The PDK used here is ASAP7 with modified .lib files: the timing, capacitance and power values were changed, while the .lef, .gds and wire RC files are unchanged. All results below are for the modified .lib, and differ from what the original PDK gives.

===== src/rtl/txt_cell_prefetch.sv =====
// Text-mode cell prefetcher: streams one line of cells from memory into a small FIFO feeding the pixel pipe.
// Define JX2_TXTPF_UNDERRUN_CNT_EN to add the saturating underrunCnt output.
module txt_cell_prefetch #(
    parameter int unsigned CELL_W     = 256,
    parameter int unsigned IX_W       = 14,
    parameter int unsigned DEPTH      = 8,
    parameter int unsigned LINE_CELLS = 80
) (
    input  logic              clock,
    input  logic              reset,
    input  logic              lineStart,
    input  logic [IX_W-1:0]   lineBase,
    output logic              reqValid,
    output logic [IX_W-1:0]   reqIx,
    input  logic              reqReady,
    input  logic              rspValid,
    input  logic [CELL_W-1:0] rspData,
    output logic              cellValid,
    output logic [CELL_W-1:0] cellData,
    input  logic              cellReady,
    output logic              lineDone,
    output logic              underrun
`ifdef JX2_TXTPF_UNDERRUN_CNT_EN
    ,
    output logic [15:0]       underrunCnt
`endif
);

    localparam int unsigned      PW      = $clog2(DEPTH);
    localparam int unsigned      CW      = $clog2(DEPTH + 1);
    localparam logic [IX_W-1:0]  LAST    = IX_W'(LINE_CELLS);
    localparam logic [CW:0]      DEPTH_C = (CW + 1)'(DEPTH);

    typedef enum logic [1:0] {
        S_IDLE  = 2'd0,
        S_FETCH = 2'd1,
        S_DRAIN = 2'd2
    } state_t;

    state_t            state_q, state_d;
    logic [IX_W-1:0]   base_q, base_d;
    logic [IX_W-1:0]   issued_q, issued_d;
    logic [IX_W-1:0]   popped_q, popped_d;
    logic [PW-1:0]     wptr_q, wptr_d;
    logic [PW-1:0]     rptr_q, rptr_d;
    logic [CW-1:0]     fifo_cnt_q, fifo_cnt_d;
    logic [CW-1:0]     inflight_q, inflight_d;
    logic [CW-1:0]     discard_q, discard_d;
    logic              req_valid_q, req_valid_d;
    logic [IX_W-1:0]   req_ix_q, req_ix_d;
    logic              cell_valid_q, cell_valid_d;
    logic              line_done_q, line_done_d;
    logic              underrun_q, underrun_d;

    logic              hs, rsp_acc, drop, pop, fifo_we;
    logic [CELL_W-1:0] mem [DEPTH];

    // inflight covers every request not yet answered, including ones owed to an aborted line
    always_comb begin
        state_d      = state_q;
        base_d       = base_q;
        issued_d     = issued_q;
        popped_d     = popped_q;
        wptr_d       = wptr_q;
        rptr_d       = rptr_q;
        fifo_cnt_d   = fifo_cnt_q;
        discard_d    = discard_q;
        line_done_d  = 1'b0;
        underrun_d   = 1'b0;
        fifo_we      = 1'b0;

        hs         = req_valid_q & reqReady;
        rsp_acc    = rspValid & (inflight_q != '0);
        drop       = rsp_acc & (discard_q != '0);
        pop        = cell_valid_q & cellReady;
        inflight_d = CW'(inflight_q + CW'(hs) - CW'(rsp_acc));
        if (drop) begin
            discard_d = discard_q - CW'(1);
        end

        if (lineStart) begin
            state_d    = S_FETCH;
            base_d     = lineBase;
            issued_d   = '0;
            popped_d   = '0;
            wptr_d     = '0;
            rptr_d     = '0;
            fifo_cnt_d = '0;
            if (state_q != S_IDLE) begin
                discard_d = inflight_d;
            end
        end else begin
            if (hs) begin
                issued_d = issued_q + IX_W'(1);
            end
            if (rsp_acc && !drop) begin
                fifo_we = 1'b1;
                wptr_d  = wptr_q + PW'(1);
            end
            if (pop) begin
                rptr_d   = rptr_q + PW'(1);
                popped_d = popped_q + IX_W'(1);
            end
            fifo_cnt_d = CW'(fifo_cnt_q + CW'(fifo_we) - CW'(pop));
            case (state_q)
                S_FETCH: begin
                    underrun_d = cellReady & ~cell_valid_q;
                    if (issued_d == LAST) begin
                        state_d = S_DRAIN;
                    end
                end
                S_DRAIN: begin
                    if (popped_d == LAST) begin
                        state_d     = S_IDLE;
                        line_done_d = 1'b1;
                    end
                end
                default: ;
            endcase
        end

        req_valid_d  = (state_d == S_FETCH) && (issued_d < LAST) &&
                       (((CW + 1)'(fifo_cnt_d) + (CW + 1)'(inflight_d)) < DEPTH_C);
        req_ix_d     = base_d + issued_d;
        cell_valid_d = (fifo_cnt_d != '0);
    end

    always_ff @(posedge clock or negedge reset) begin
        if (!reset) begin
            state_q      <= S_IDLE;
            base_q       <= '0;
            issued_q     <= '0;
            popped_q     <= '0;
            wptr_q       <= '0;
            rptr_q       <= '0;
            fifo_cnt_q   <= '0;
            inflight_q   <= '0;
            discard_q    <= '0;
            req_valid_q  <= 1'b0;
            req_ix_q     <= '0;
            cell_valid_q <= 1'b0;
            line_done_q  <= 1'b0;
            underrun_q   <= 1'b0;
        end else begin
            state_q      <= state_d;
            base_q       <= base_d;
            issued_q     <= issued_d;
            popped_q     <= popped_d;
            wptr_q       <= wptr_d;
            rptr_q       <= rptr_d;
            fifo_cnt_q   <= fifo_cnt_d;
            inflight_q   <= inflight_d;
            discard_q    <= discard_d;
            req_valid_q  <= req_valid_d;
            req_ix_q     <= req_ix_d;
            cell_valid_q <= cell_valid_d;
            line_done_q  <= line_done_d;
            underrun_q   <= underrun_d;
        end
    end

    // FIFO storage needs no reset; validity is tracked by fifo_cnt_q
    always_ff @(posedge clock) begin
        if (fifo_we) begin
            mem[wptr_q] <= rspData;
        end
    end

    assign reqValid  = req_valid_q;
    assign reqIx     = req_ix_q;
    assign cellValid = cell_valid_q;
    assign cellData  = mem[rptr_q];
    assign lineDone  = line_done_q;
    assign underrun  = underrun_q;

`ifdef JX2_TXTPF_UNDERRUN_CNT_EN
    logic [15:0] ur_cnt_q, ur_cnt_d;

    always_comb begin
        ur_cnt_d = ur_cnt_q;
        if (underrun_d && (ur_cnt_q != 16'hFFFF)) begin
            ur_cnt_d = ur_cnt_q + 16'd1;
        end
    end

    always_ff @(posedge clock or negedge reset) begin
        if (!reset) begin
            ur_cnt_q <= '0;
        end else begin
            ur_cnt_q <= ur_cnt_d;
        end
    end

    assign underrunCnt = ur_cnt_q;
`endif

endmodule


===== config.mk =====
export PLATFORM = asap7
export DESIGN_NAME = txt_cell_prefetch
export DESIGN_NICKNAME = d
export VERILOG_FILES = /design/src/rtl/txt_cell_prefetch.sv
export SDC_FILE = /design/constraint.sdc
export NUM_CORES = 2
export LEC_CHECK = 0
export BUFFER_PORTS_ARGS = -buffer_cell BUFx2_ASAP7_75t_R
export CORE_ASPECT_RATIO = 0.8
export CORE_MARGIN = 1.5
export CORE_UTILIZATION = 62
export CORNER = TC
export CTS_CLUSTER_DIAMETER = 40
export DETAILED_ROUTE_END_ITERATION = 12
export PLACE_DENSITY = 0.89
export SLEW_MARGIN = 20
export SYNTH_ARGS = -nofsm -noshare
export SYNTH_HDL_FRONTEND = slang
export SYNTH_SLANG_ARGS = --single-unit
export TC_NLDM_LIB_FILES = /design/modified/asap7sc7p5t_AO_RVT_TT_nldm_211120.lib /design/modified/asap7sc7p5t_INVBUF_RVT_TT_nldm_220122.lib /design/modified/asap7sc7p5t_OA_RVT_TT_nldm_211120.lib /design/modified/asap7sc7p5t_SIMPLE_RVT_TT_nldm_211120.lib /design/modified/asap7sc7p5t_SEQ_RVT_TT_nldm_220123.lib

===== constraint.sdc =====
# times in ps, capacitances in fF
create_clock -name clock -period 1090 [get_ports clock]
set_input_delay 54.5 -clock clock [delete_from_list [all_inputs] [get_ports clock]]
set_output_delay 54.5 -clock clock [all_outputs]
set_load 2 [all_outputs]

===== asap7_excerpts/config.mk =====
# Some lines of asap7/config.mk
# The design's config.mk overrides what is set with ?=.
export DONT_USE_CELLS          = *x1p*_ASAP7* *xp*_ASAP7*
export DONT_USE_CELLS          += SDF* ICG*
export IO_PLACER_H             ?= M4
export IO_PLACER_V             ?= M5
export PLACE_DENSITY ?= 0.60
export MIN_ROUTING_LAYER       ?= M2
export MIN_CLK_ROUTING_LAYER   ?= M4
export MAX_ROUTING_LAYER       ?= M7

===== asap7_excerpts/tech.lef =====
# Some lines of asap7/lef/asap7_tech_1x_201209.lef
LAYER M1
  TYPE ROUTING ;
  DIRECTION VERTICAL ;
  PITCH 0.036 ;
  WIDTH 0.018 ;
END M1
LAYER M2
  TYPE ROUTING ;
  DIRECTION HORIZONTAL ;
  WIDTH 0.018 ;
  PITCH 0.045 0.036 ;
END M2
LAYER M3
  TYPE ROUTING ;
  DIRECTION VERTICAL ;
  PITCH 0.036 ;
  WIDTH 0.018 ;
END M3
LAYER M4
  TYPE ROUTING ;
  DIRECTION HORIZONTAL ;
  PITCH 0.048 ;
  WIDTH 0.024 ;
END M4
LAYER M5
  TYPE ROUTING ;
  DIRECTION VERTICAL ;
  PITCH 0.048 ;
  WIDTH 0.024 ;
END M5
LAYER M6
  TYPE ROUTING ;
  DIRECTION HORIZONTAL ;
  PITCH 0.064 ;
  WIDTH 0.032 ;
END M6
LAYER M7
  TYPE ROUTING ;
  DIRECTION VERTICAL ;
  PITCH 0.064 ;
  WIDTH 0.032 ;
  TYPE ROUTING ;
  DIRECTION VERTICAL ;
END M7
# Some lines of asap7/lef/asap7sc7p5t_28_R_1x_220121a.lef
SITE asap7sc7p5t
  CLASS CORE ;
  SIZE 0.054 BY 0.270 ;
END asap7sc7p5t

===== asap7_excerpts/setRC.tcl =====
# Some lines of asap7/setRC.tcl
# Resistance in kohm and capacitance in fF, per um of wire. Final timing uses extracted values instead.
set_layer_rc -layer M2 -resistance 4.62311E-02 -capacitance 1.84542E-01
set_layer_rc -layer M3 -resistance 3.63251E-02 -capacitance 1.53955E-01
set_layer_rc -layer M4 -resistance 2.03083E-02 -capacitance 1.89434E-01
set_layer_rc -layer M5 -resistance 1.93005E-02 -capacitance 1.71593E-01
set_layer_rc -layer M6 -resistance 1.18619E-02 -capacitance 1.76146E-01
set_layer_rc -layer M7 -resistance 1.25311E-02 -capacitance 1.47030E-01
set_wire_rc -signal -resistance 3.23151E-02 -capacitance 1.73323E-01
set_wire_rc -clock -resistance 5.13971E-02 -capacitance 1.44549E-01

===== asap7_excerpts/modified/cells.lib =====
/* modified .lib: these are not the original PDK's values */
/* Excerpt of the modified library that the flow read. It holds, for a selection of cell families,
   the type with the most instances after synthesis. It also covers part of the worst setup path
   after layout. Delay tables are given for some arcs of that path, cut to the rows and columns near
   its slews and loads. Where several tables fit an arc's edges, the slowest sets its delay; tables
   that set no delay on this path are left out. The other tables are samples, cut to their first
   index points. All files have the units and conditions of the first. Everything else is left out.
   */
/* /design/modified/asap7sc7p5t_AO_RVT_TT_nldm_211120.lib (modified) */
library (asap7sc7p5t_AO_RVT_TT_nldm_211120) {
  delay_model : table_lookup;
  capacitive_load_unit (1,ff);
  leakage_power_unit : "1pW";
  time_unit : "1ps";
  voltage_unit : "1V";
  input_threshold_pct_fall : 50;
  input_threshold_pct_rise : 50;
  nom_voltage : 0.7;
  output_threshold_pct_fall : 50;
  output_threshold_pct_rise : 50;
  slew_lower_threshold_pct_fall : 10;
  slew_lower_threshold_pct_rise : 10;
  slew_upper_threshold_pct_fall : 90;
  slew_upper_threshold_pct_rise : 90;
  lu_table_template (delay_template_7x7_x1) {
    variable_1 : input_net_transition;
    variable_2 : total_output_net_capacitance;
  }
  cell (AO21x1_ASAP7_75t_R) {
    area : 0.08748;
    leakage_power () {
      value : 149.24;
    }
    pin (Y) {
      direction : output;
      function : "(A1 * A2) + (B)";
      timing () {
        related_pin : "A1";
        timing_sense : positive_unate;
        timing_type : combinational;
        cell_rise (delay_template_7x7_x1) {
          index_1 ("5, 10");
          index_2 ("0.72, 1.44, 2.88");
          values ( \
            "23.7282, 28.3854, 36.8481", \
            "25.3048, 29.9598, 38.4147" \
          );
        }
      }
    }
    pin (A1) {
      direction : input;
      capacitance : 0.522663;
    }
    pin (A2) {
      direction : input;
      capacitance : 0.535819;
    }
    pin (B) {
      direction : input;
      capacitance : 0.536493;
    }
  }
}
/* /design/modified/asap7sc7p5t_INVBUF_RVT_TT_nldm_220122.lib (modified) */
library (asap7sc7p5t_INVBUF_RVT_TT_nldm_211120) {
  lu_table_template (delay_template_7x7_x1) {
    variable_1 : input_net_transition;
    variable_2 : total_output_net_capacitance;
  }
  power_lut_template (power_template_7x7_x1) {
    variable_1 : input_transition_time;
    variable_2 : total_output_net_capacitance;
  }
  cell (BUFx10_ASAP7_75t_R) {
    area : 0.20412;
    pin (Y) {
      direction : output;
      function : "A";
      timing () {
        related_pin : "A";
        timing_sense : positive_unate;
        timing_type : combinational;
        cell_fall (delay_template_7x7_x1) {
          index_1 ("40, 80, 160, 320");
          index_2 ("5.76, 11.52, 23.04, 46.08");
          values ( \
            "39.3109, 42.7433, 48.3498, 58.0676", \
            "51.5302, 55.2742, 61.2038, 71.1245", \
            "68.3975, 72.5308, 78.9539, 89.3568", \
            "91.1809, 95.8742, 103.078, 114.254" \
          );
        }
      }
    }
    pin (A) {
      direction : input;
      capacitance : 1.15866;
    }
  }
  cell (BUFx24_ASAP7_75t_R) {
    area : 0.4374;
    pin (Y) {
      direction : output;
      function : "A";
      timing () {
        related_pin : "A";
        timing_sense : positive_unate;
        timing_type : combinational;
        cell_fall (delay_template_7x7_x1) {
          index_1 ("5, 10, 20, 40, 80");
          index_2 ("46.08, 92.16");
          values ( \
            "37.7217, 48.0331", \
            "39.8468, 50.1135", \
            "43.987, 54.3115", \
            "52.4027, 62.7405", \
            "65.922, 76.3881" \
          );
        }
      }
    }
    pin (A) {
      direction : input;
      capacitance : 2.25625;
    }
  }
  cell (BUFx2_ASAP7_75t_R) {
    area : 0.0729;
    leakage_power () {
      value : 196.453;
    }
    pin (Y) {
      direction : output;
      function : "A";
      timing () {
        related_pin : "A";
        timing_sense : positive_unate;
        timing_type : combinational;
        cell_rise (delay_template_7x7_x1) {
          index_1 ("5, 10, 20");
          index_2 ("1.44, 2.88");
          values ( \
            "19.71, 23.5689", \
            "21.7789, 25.5568", \
            "25.5389, 29.3422" \
          );
        }
      }
      internal_power () {
        related_pin : "A";
        rise_power (power_template_7x7_x1) {
          index_1 ("5, 10, 20");
          index_2 ("1.44, 2.88");
          values ( \
            "0.250262, 0.26223", \
            "0.245013, 0.255987", \
            "0.234088, 0.241093" \
          );
        }
      }
    }
    pin (A) {
      direction : input;
      capacitance : 0.512908;
    }
  }
  cell (INVx1_ASAP7_75t_R) {
    area : 0.04374;
    leakage_power () {
      value : 49.1124;
    }
    pin (Y) {
      direction : output;
      function : "!A";
      timing () {
        related_pin : "A";
        timing_sense : negative_unate;
        timing_type : combinational;
        cell_rise (delay_template_7x7_x1) {
          index_1 ("5, 10, 20");
          index_2 ("0.72, 1.44, 2.88");
          values ( \
            "11.8803, 16.927, 26.7899", \
            "14.9629, 19.9793, 29.7782", \
            "19.9403, 26.262, 36.4031" \
          );
        }
      }
    }
    pin (A) {
      direction : input;
      capacitance : 0.619928;
    }
  }
}
/* /design/modified/asap7sc7p5t_OA_RVT_TT_nldm_211120.lib (modified) */
library (asap7sc7p5t_OA_RVT_TT_nldm_211120) {
  lu_table_template (delay_template_7x7_x1) {
    variable_1 : input_net_transition;
    variable_2 : total_output_net_capacitance;
  }
  cell (OA211x2_ASAP7_75t_R) {
    area : 0.11664;
    pin (Y) {
      direction : output;
      function : "(A1 * B * C) + (A2 * B * C)";
      timing () {
        related_pin : "C";
        timing_sense : positive_unate;
        timing_type : combinational;
        when : "(A1 * !A2 * B)";
        cell_rise (delay_template_7x7_x1) {
          index_1 ("40, 80");
          index_2 ("1.44, 2.88");
          values ( \
            "37.0742, 41.692", \
            "42.7676, 47.5006" \
          );
        }
      }
    }
    pin (A1) {
      direction : input;
      capacitance : 0.31726;
    }
    pin (A2) {
      direction : input;
      capacitance : 0.33599;
    }
    pin (B) {
      direction : input;
      capacitance : 0.255978;
    }
    pin (C) {
      direction : input;
      capacitance : 0.262895;
    }
  }
  cell (OA21x2_ASAP7_75t_R) {
    area : 0.10206;
    leakage_power () {
      value : 144.036;
    }
    pin (Y) {
      direction : output;
      function : "(A1 * B) + (A2 * B)";
    }
    pin (A1) {
      direction : input;
      capacitance : 0.360545;
    }
    pin (A2) {
      direction : input;
      capacitance : 0.380179;
    }
    pin (B) {
      direction : input;
      capacitance : 0.372225;
    }
  }
}
/* /design/modified/asap7sc7p5t_SIMPLE_RVT_TT_nldm_211120.lib (modified) */
library (asap7sc7p5t_SIMPLE_RVT_TT_nldm_211120) {
  lu_table_template (delay_template_7x7_x1) {
    variable_1 : input_net_transition;
    variable_2 : total_output_net_capacitance;
  }
  power_lut_template (power_template_7x7_x1) {
    variable_1 : input_transition_time;
    variable_2 : total_output_net_capacitance;
  }
  cell (AND2x2_ASAP7_75t_R) {
    area : 0.08748;
    leakage_power () {
      value : 136.305;
    }
    pin (Y) {
      direction : output;
      function : "(A * B)";
      timing () {
        related_pin : "A";
        timing_sense : positive_unate;
        timing_type : combinational;
        cell_rise (delay_template_7x7_x1) {
          index_1 ("5, 10");
          index_2 ("1.44, 2.88, 5.76");
          values ( \
            "23.7421, 28.1202, 35.7266", \
            "25.2221, 29.5869, 37.2226" \
          );
        }
      }
    }
    pin (A) {
      direction : input;
      capacitance : 0.454326;
    }
    pin (B) {
      direction : input;
      capacitance : 0.494743;
    }
  }
  cell (MAJx2_ASAP7_75t_R) {
    area : 0.13122;
    leakage_power () {
      value : 204.507;
    }
    pin (Y) {
      direction : output;
      function : "(A * B) + (A * C) + (B * C)";
      timing () {
        related_pin : "A";
        timing_sense : positive_unate;
        timing_type : combinational;
        cell_rise (delay_template_7x7_x1) {
          index_1 ("5, 10");
          index_2 ("1.44, 2.88, 5.76");
          values ( \
            "32.7097, 38.514, 48.3691", \
            "34.9364, 40.7291, 50.5837" \
          );
        }
      }
    }
    pin (A) {
      direction : input;
      capacitance : 0.436261;
    }
    pin (B) {
      direction : input;
      capacitance : 0.823228;
    }
    pin (C) {
      direction : input;
      capacitance : 0.700077;
    }
  }
  cell (NAND2x1_ASAP7_75t_R) {
    area : 0.08748;
    leakage_power () {
      value : 108.57;
    }
    pin (Y) {
      direction : output;
      function : "(!A) + (!B)";
      timing () {
        related_pin : "A";
        timing_sense : negative_unate;
        timing_type : combinational;
        cell_rise (delay_template_7x7_x1) {
          index_1 ("80, 160, 320");
          index_2 ("0.72, 1.44");
          values ( \
            "49.3331, 58.8923", \
            "68.3321, 81.3782", \
            "97.067, 114.275" \
          );
        }
      }
      internal_power () {
        related_pin : "B";
        rise_power (power_template_7x7_x1) {
          index_1 ("5, 10, 20");
          index_2 ("0.72, 1.44");
          values ( \
            "0.360645, 0.374991", \
            "0.346457, 0.357697", \
            "0.332421, 0.340973" \
          );
        }
      }
    }
    pin (A) {
      direction : input;
      capacitance : 0.821852;
    }
    pin (B) {
      direction : input;
      capacitance : 0.821975;
    }
  }
  cell (NOR2x1_ASAP7_75t_R) {
    area : 0.08748;
    leakage_power () {
      value : 97.6547;
    }
    pin (Y) {
      direction : output;
      function : "(!A * !B)";
      timing () {
        related_pin : "A";
        timing_sense : negative_unate;
        timing_type : combinational;
        cell_rise (delay_template_7x7_x1) {
          index_1 ("5, 10");
          index_2 ("0.72, 1.44, 2.88");
          values ( \
            "9.4011, 12.243, 17.8417", \
            "10.9242, 13.7885, 19.4163" \
          );
        }
      }
    }
    pin (A) {
      direction : input;
      capacitance : 0.981333;
    }
    pin (B) {
      direction : input;
      capacitance : 0.996836;
    }
  }
  cell (OR3x1_ASAP7_75t_R) {
    area : 0.08748;
    leakage_power () {
      value : 94.835;
    }
    pin (Y) {
      direction : output;
      function : "(A) + (B) + (C)";
      timing () {
        related_pin : "C";
        timing_sense : positive_unate;
        timing_type : combinational;
        cell_rise (delay_template_7x7_x1) {
          index_1 ("5, 10, 20");
          index_2 ("0.72, 1.44, 2.88");
          values ( \
            "14.8255, 18.0604, 24.1692", \
            "16.6545, 19.9254, 26.0436", \
            "19.9193, 23.1444, 29.2526" \
          );
        }
      }
    }
    pin (A) {
      direction : input;
      capacitance : 0.396311;
    }
    pin (B) {
      direction : input;
      capacitance : 0.370552;
    }
    pin (C) {
      direction : input;
      capacitance : 0.370743;
    }
  }
  cell (TIEHIx1_ASAP7_75t_R) {
    area : 0.04374;
    leakage_power () {
      value : 1.30648;
    }
    pin (H) {
      direction : output;
      function : "1";
    }
  }
  cell (XNOR2x2_ASAP7_75t_R) {
    area : 0.16038;
    leakage_power () {
      value : 229.441;
    }
    pin (Y) {
      direction : output;
      function : "(A * B) + (!A * !B)";
      timing () {
        related_pin : "A";
        timing_sense : positive_unate;
        timing_type : combinational;
        when : "B";
        cell_rise (delay_template_7x7_x1) {
          index_1 ("5, 10");
          index_2 ("1.44, 2.88, 5.76");
          values ( \
            "24.802, 28.9877, 36.1758", \
            "26.1096, 30.2948, 37.4844" \
          );
        }
      }
    }
    pin (A) {
      direction : input;
      capacitance : 0.758671;
    }
    pin (B) {
      direction : input;
      capacitance : 0.733471;
    }
  }
}
/* /design/modified/asap7sc7p5t_SEQ_RVT_TT_nldm_220123.lib (modified) */
library (asap7sc7p5t_SEQ_RVT_TT_nldm_220123) {
  lu_table_template (delay_template_7x7) {
    variable_1 : input_net_transition;
    variable_2 : total_output_net_capacitance;
  }
  power_lut_template (passive_power_template_7x1) {
    variable_1 : input_transition_time;
  }
  cell (DFFASRHQNx1_ASAP7_75t_R) {
    area : 0.37908;
    pin (QN) {
      direction : output;
      function : "IQN";
      timing () {
        related_pin : "CLK";
        timing_sense : non_unate;
        timing_type : rising_edge;
        cell_fall (delay_template_7x7) {
          index_1 ("10, 20, 40");
          index_2 ("2.88, 5.76");
          values ( \
            "74.461, 88.9645", \
            "78.0907, 92.5967", \
            "84.2118, 98.7222" \
          );
        }
      }
    }
    pin (CLK) {
      direction : input;
      capacitance : 0.328658;
    }
    pin (D) {
      direction : input;
      capacitance : 0.398792;
    }
    pin (RESETN) {
      direction : input;
      capacitance : 0.525251;
    }
    pin (SETN) {
      direction : input;
      capacitance : 0.766409;
    }
    ff (IQN,IQNN) {
      clear : "!SETN";
      clocked_on : "CLK";
      next_state : "!D";
      preset : "!RESETN";
    }
  }
  cell (DFFHQNx1_ASAP7_75t_R) {
    area : 0.2916;
    leakage_power () {
      value : 268.792;
    }
    pin (QN) {
      direction : output;
      function : "IQN";
    }
    pin (CLK) {
      direction : input;
      capacitance : 0.337063;
      internal_power () {
        when : "(!D * !QN)";
        fall_power (passive_power_template_7x1) {
          index_1 ("5, 10");
          values ( \
            "0.659913, 0.655966" \
          );
        }
      }
    }
    pin (D) {
      direction : input;
      capacitance : 0.396764;
    }
    ff (IQN,IQNN) {
      clocked_on : "CLK";
      next_state : "!D";
    }
  }
}

# results with the modified .lib
The excerpt's cells in the synthesized netlist
Instances and area
  DFFHQNx1: count 2048, area 597.197 um^2
  BUFx2: count 1894, area 138.073 um^2
  NAND2x1: count 1567, area 137.081 um^2
  AO21x1: count 1555, area 136.031 um^2
  OA21x2: count 1044, area 106.551 um^2
  NOR2x1: count 1036, area 90.629 um^2
  INVx1: count 834, area 36.479 um^2
  OA211x2: count 775, area 90.396 um^2
  OR3x1: count 278, area 24.319 um^2
  AND2x2: count 273, area 23.882 um^2
  DFFASRHQNx1: count 80, area 30.326 um^2
  XNOR2x2: count 28, area 4.491 um^2
  MAJx2: count 10, area 1.312 um^2
  TIEHIx1: count 1, area 0.044 um^2
  types not in the excerpt (27): count 654, area 68.890 um^2
  all cells: count 12077, area 1485.702 um^2

Worst setup path after layout, arc by arc
With extracted wires. A load is pins plus wire; the timer also models wire resistance, so a delay can differ from the table's value at that load.
Start of the path
  path type: reg-to-output
  launch clock arrival: 124.2 ps
Arcs
  DFFASRHQNx1: pins CLK -> QN, edge in and out rise -> fall, wire delay to the input 0.0 ps, input slew 18.3 ps, output load 3.53 fF, arc delay 80.7 ps, arrival at the output 204.8 ps
  BUFx10: pins A -> Y, edge in and out fall -> fall, wire delay to the input 0.1 ps, input slew 46.6 ps, output load 10.03 fF, arc delay 43.4 ps, arrival at the output 248.4 ps
  BUFx24: pins A -> Y, edge in and out fall -> fall, wire delay to the input 0.7 ps, input slew 18.7 ps, output load 70.58 fF, arc delay 36.7 ps, arrival at the output 285.8 ps
  BUFx3: pins A -> Y, edge in and out fall -> fall, wire delay to the input 45.4 ps, input slew 145.3 ps, output load 55.62 fF, arc delay 107.1 ps, arrival at the output 438.3 ps
  BUFx10: pins A -> Y, edge in and out fall -> fall, wire delay to the input 30.3 ps, input slew 193.4 ps, output load 24.36 fF, arc delay 79.2 ps, arrival at the output 547.9 ps
  BUFx24: pins A -> Y, edge in and out fall -> fall, wire delay to the input 14.6 ps, input slew 59.9 ps, output load 62.36 fF, arc delay 53.1 ps, arrival at the output 615.6 ps
  NAND2x1: pins A -> Y, edge in and out fall -> rise, wire delay to the input 56.7 ps, input slew 180.4 ps, output load 0.48 fF, arc delay 67.5 ps, arrival at the output 739.8 ps
  OA211x2: pins C -> Y, edge in and out rise -> rise, wire delay to the input 0.1 ps, input slew 66.4 ps, output load 0.41 fF, arc delay 37.5 ps, arrival at the output 777.3 ps
  OR3x1: pins C -> Y, edge in and out rise -> rise, wire delay to the input 0.0 ps, input slew 16.5 ps, output load 0.52 fF, arc delay 17.9 ps, arrival at the output 795.2 ps
  OA21x2: pins B -> Y, edge in and out rise -> rise, wire delay to the input 0.0 ps, input slew 11.5 ps, output load 0.89 fF, arc delay 24.3 ps, arrival at the output 819.5 ps
  BUFx2: pins A -> Y, edge in and out rise -> rise, wire delay to the input 0.2 ps, input slew 15.9 ps, output load 2.16 fF, arc delay 25.8 ps, arrival at the output 845.5 ps
At the end point
  arrival: 845.7 ps
  required time: 1035.5 ps
  path slack: 189.8 ps

# results with the modified .lib
==> results.yml <==
outcome:
  status: "finished with violations"
  violations: "max-slew violations"
hold_path:
  hold_path_end: "base_q[3]$_DFF_PN0_"
  min_from: "lineBase[3]"
  hp-class: "in -> reg"
  holdPathStages: 6
drt:
  via_per_inst: 8.02
  route.detailed.drc: 0
  post_drt_wl_per_cell_microns: 2.48
  via_count: 101913
  wl_m4_microns: 4680
  drt-pass1-iter-count: 5
  drt_iter0_markers: 2622
  wl_m3_microns: 15700
  ant_nets: 0
  wl_m2_microns: 10400
  drt_wl_total_microns: 31500
sta:
  min_period_over_period_pct: 82.6
  fmax_ghz: 1.11
  tightest_slew_ps: 382
  rsz0062_at_grt: "no"
  layout_min_cycle_time_ps: 900
  setup_viol: 0
  maxSlewViolCount: 25
  finalHoldViolCount: 0
  setup_tns_ps: 0
  relSlewSlack_pct: -19.3
  holdWs_ps: 21.2
  clock-skew-final_ps: 18.3
die:
  rows: 161
  fp.dieArea_sq_mm: 0.00270
  core_region_area_sq_mm: 0.00238
  ios: 550
  initial_core_util_pct: 62.5
  die_w_microns: 57.7
  die_y_microns: 46.8
yosys:
  synth_area_per_cell_sq_um: 0.123
  yosysWarnings: 1
  async_reset_ff_share_pct: 3.76
  ys.flop_type: "DFFHQNx1"
  synth.ff_latch_count: 2128
  synth_area_sq_mm: 0.00149
  ys_seq_area_share_pct: 42.2
  synth.distinct_cells: 41
  synthCells: 12077
worst_setup_path:
  startpoint_type: "flip-flop"
  end_kind: "primary output"
  path_buf_inv: 6
  crit_fanout: 95
  ff2ff_setup_slack_ps: 291
  critical_path.max_stage_delay_ps: 107
  reg2regPathDepth: 18
  cp_cell_sequence: "BUFx10 -> BUFx24 -> BUFx3 -> BUFx10 -> BUFx24 -> NAND2x1 -> OA211x2 -> OR3x1 -> OA21x2 -> BUFx2"
  slowest_stage: "BUFx3"
  crit_family: "buffers and inverters"
  required_ps: 1036
  crit_arrival_ps: 846
  timing.rr.end: "reqIx[13]$_DFF_PN0_"
  r2r_start: "reqValid$_DFF_PN0_"
  path_class: "reg -> out"
clocking:
  clk_latency_ps: 128
  cts.repair.resized: 0
  htree_levels: 3
  clock_path_buffers: 3
  cts.sinks: 2128
  path_clk_slew_ps: 23
  postCtsSetupBuffers: 0
  numCtsBuffers: 97
  cts_tree: "built"
  root_buffer: "BUFx16f"
place:
  gp_congestion: 0.563
  dp_hpwl_microns: 18000
  port_buffers: 549
global_routing:
  grt_max_degree: 178
  grt_pass1_wl_microns: 48800
  grt_pass1_vias: 93596
  grt.total_usage_pct: 13.5
  gr-total-overflow: 0
power:
  vdd_drop_max_uv: 3080
  p_leak_uw: 1.76
  p_per_area_mw_per_mm2: 5220
cells_and_area:
  area_delta_synth_final_pct: 4.85
  final_common_cell: "DFFHQNx1"
  fin_nets: 12418
  drive_gt1_share_pct: 36.0
  antenna_cells: 0
  layout.cells.most_common_list: "DFFHQNx1 (2048), BUFx2 (1650), NAND2x1 (1567)"
run:
  cap_violations: 0
[power breakdown]
group,total (uW),internal (uW),leakage [uW],switching [uW]
logic,2760,1950,1.12,814
clock network,2050,1390,0.112,657
registers,3320,3130,0.530,187
[stage by stage]
step	total power, uW	instances	cell area (sq um)	setup WS, ps	utilization, %
final	8130	12705	1560	190	65.5
after global routing	8290	12705	1560	221	65.5
after CTS	8100	12689	1550	258	65.3
after detailed placement	6060	11419	1420	312	59.7
after global placement	6030	11417	1420	310	59.7
after floorplan	5820	12156	1490	266	-
[synthesized netlist by cell type, types with 14 or more instances]
cell type / count / area [sq um]
OAI21x1: 272 / 31.7
OR3x1: 278 / 24.3
AO21x1: 1555 / 136
NOR2x1: 1036 / 90.6
OR4x1: 14 / 1.43
INVx1: 834 / 36.5
OA21x2: 1044 / 107
XNOR2x2: 28 / 4.49
AND3x1: 26 / 2.27
XOR2x2: 14 / 2.25
OR2x2: 267 / 23.4
OA211x2: 775 / 90.4
DFFHQNx1: 2048 / 597
BUFx2: 1894 / 138
DFFASRHQNx1: 80 / 30.3
NAND2x1: 1567 / 137
AND2x2: 273 / 23.9
[sequential cells by signal (all words and copies together) (netlist names), 3 cells and up]
register and cells:
issued_q 14, inflight_q 4, rptr_q 3, mem 2048, reqIx 14, fifo_cnt_q 4
popped_q 14, base_q 14, discard_q 4, wptr_q 3
[worst min-delay path, cell delays in order]
cell and delay (ps):
BUFx2 17, BUFx2 22, BUFx2 21, NOR2x1 11, AO21x1 21, INVx1 18
[worst max path at each step]
| stage | startpoint | endpoint | slack, ps | cells past startpoint |
|---|---|---|---|---|
| 3_3_place_gp | reqValid$_DFF_PN0_ | reqIx[13]$_DFF_PN0_ | 310 | 18 |
| 6_report | rptr_q[1]$_DFFE_PN0P_ | cellData[166] | 190 | 10 |
| 2_1_floorplan | lineStart | reqIx[13]$_DFF_PN0_ | 266 | 22 |
| 5_1_grt | rptr_q[1]$_DFFE_PN0P_ | cellData[174] | 221 | 10 |
| 3_5_place_dp | reqValid$_DFF_PN0_ | reqIx[13]$_DFF_PN0_ | 312 | 18 |
| 4_1_cts | rptr_q[1]$_DFFE_PN0P_ | cellData[175] | 258 | 8 |
[layer usage]
layer	track usage, %	part of all wire (%)	vias to the layer above
M4	2.79	15	695
M3	28.4	50	7777
M2	32.2	33	54991
M1	-	-	38444
M5	2.06	2.3	6
M6	0	0.013	0
M7	0	0	-
[logic make-up after synthesis]
family,share of synthesized area [%]
other,0.00294
AOI/OAI and AO/OA,24.7
buffers and inverters,11.9
DFF,42.2
xor gates and xnor gates,0.465
and+or+nand+nor,20.6
adders and majority gates,0.143
[what timing repair did]
| action | 4_1_cts | 5_1_grt |
|---|---|---|
| endpoints found under the hold margin | 2165 | 0 |
| setup endpoints to repair | 0 | 0 |
| hold buffers | 1089 | 0 |
[area by class of cell]
| type | count | area [sq um] |
|---|---|---|
| Sequential cell | 2128 | 628 |
| Tie cell | 80 | 3.50 |
| Fill cell | 9772 | 820 |
| Clock buffer | 134 | 46.7 |
| Clock inverter | 47 | 5.44 |
| Tap cell | 485 | 14.1 |
| Multi-Input combinational cell | 7204 | 682 |
| Timing Repair Buffer | 1788 | 142 |
| Inverter | 839 | 37.0 |
Note: power is estimated with default switching activity, not from simulation.
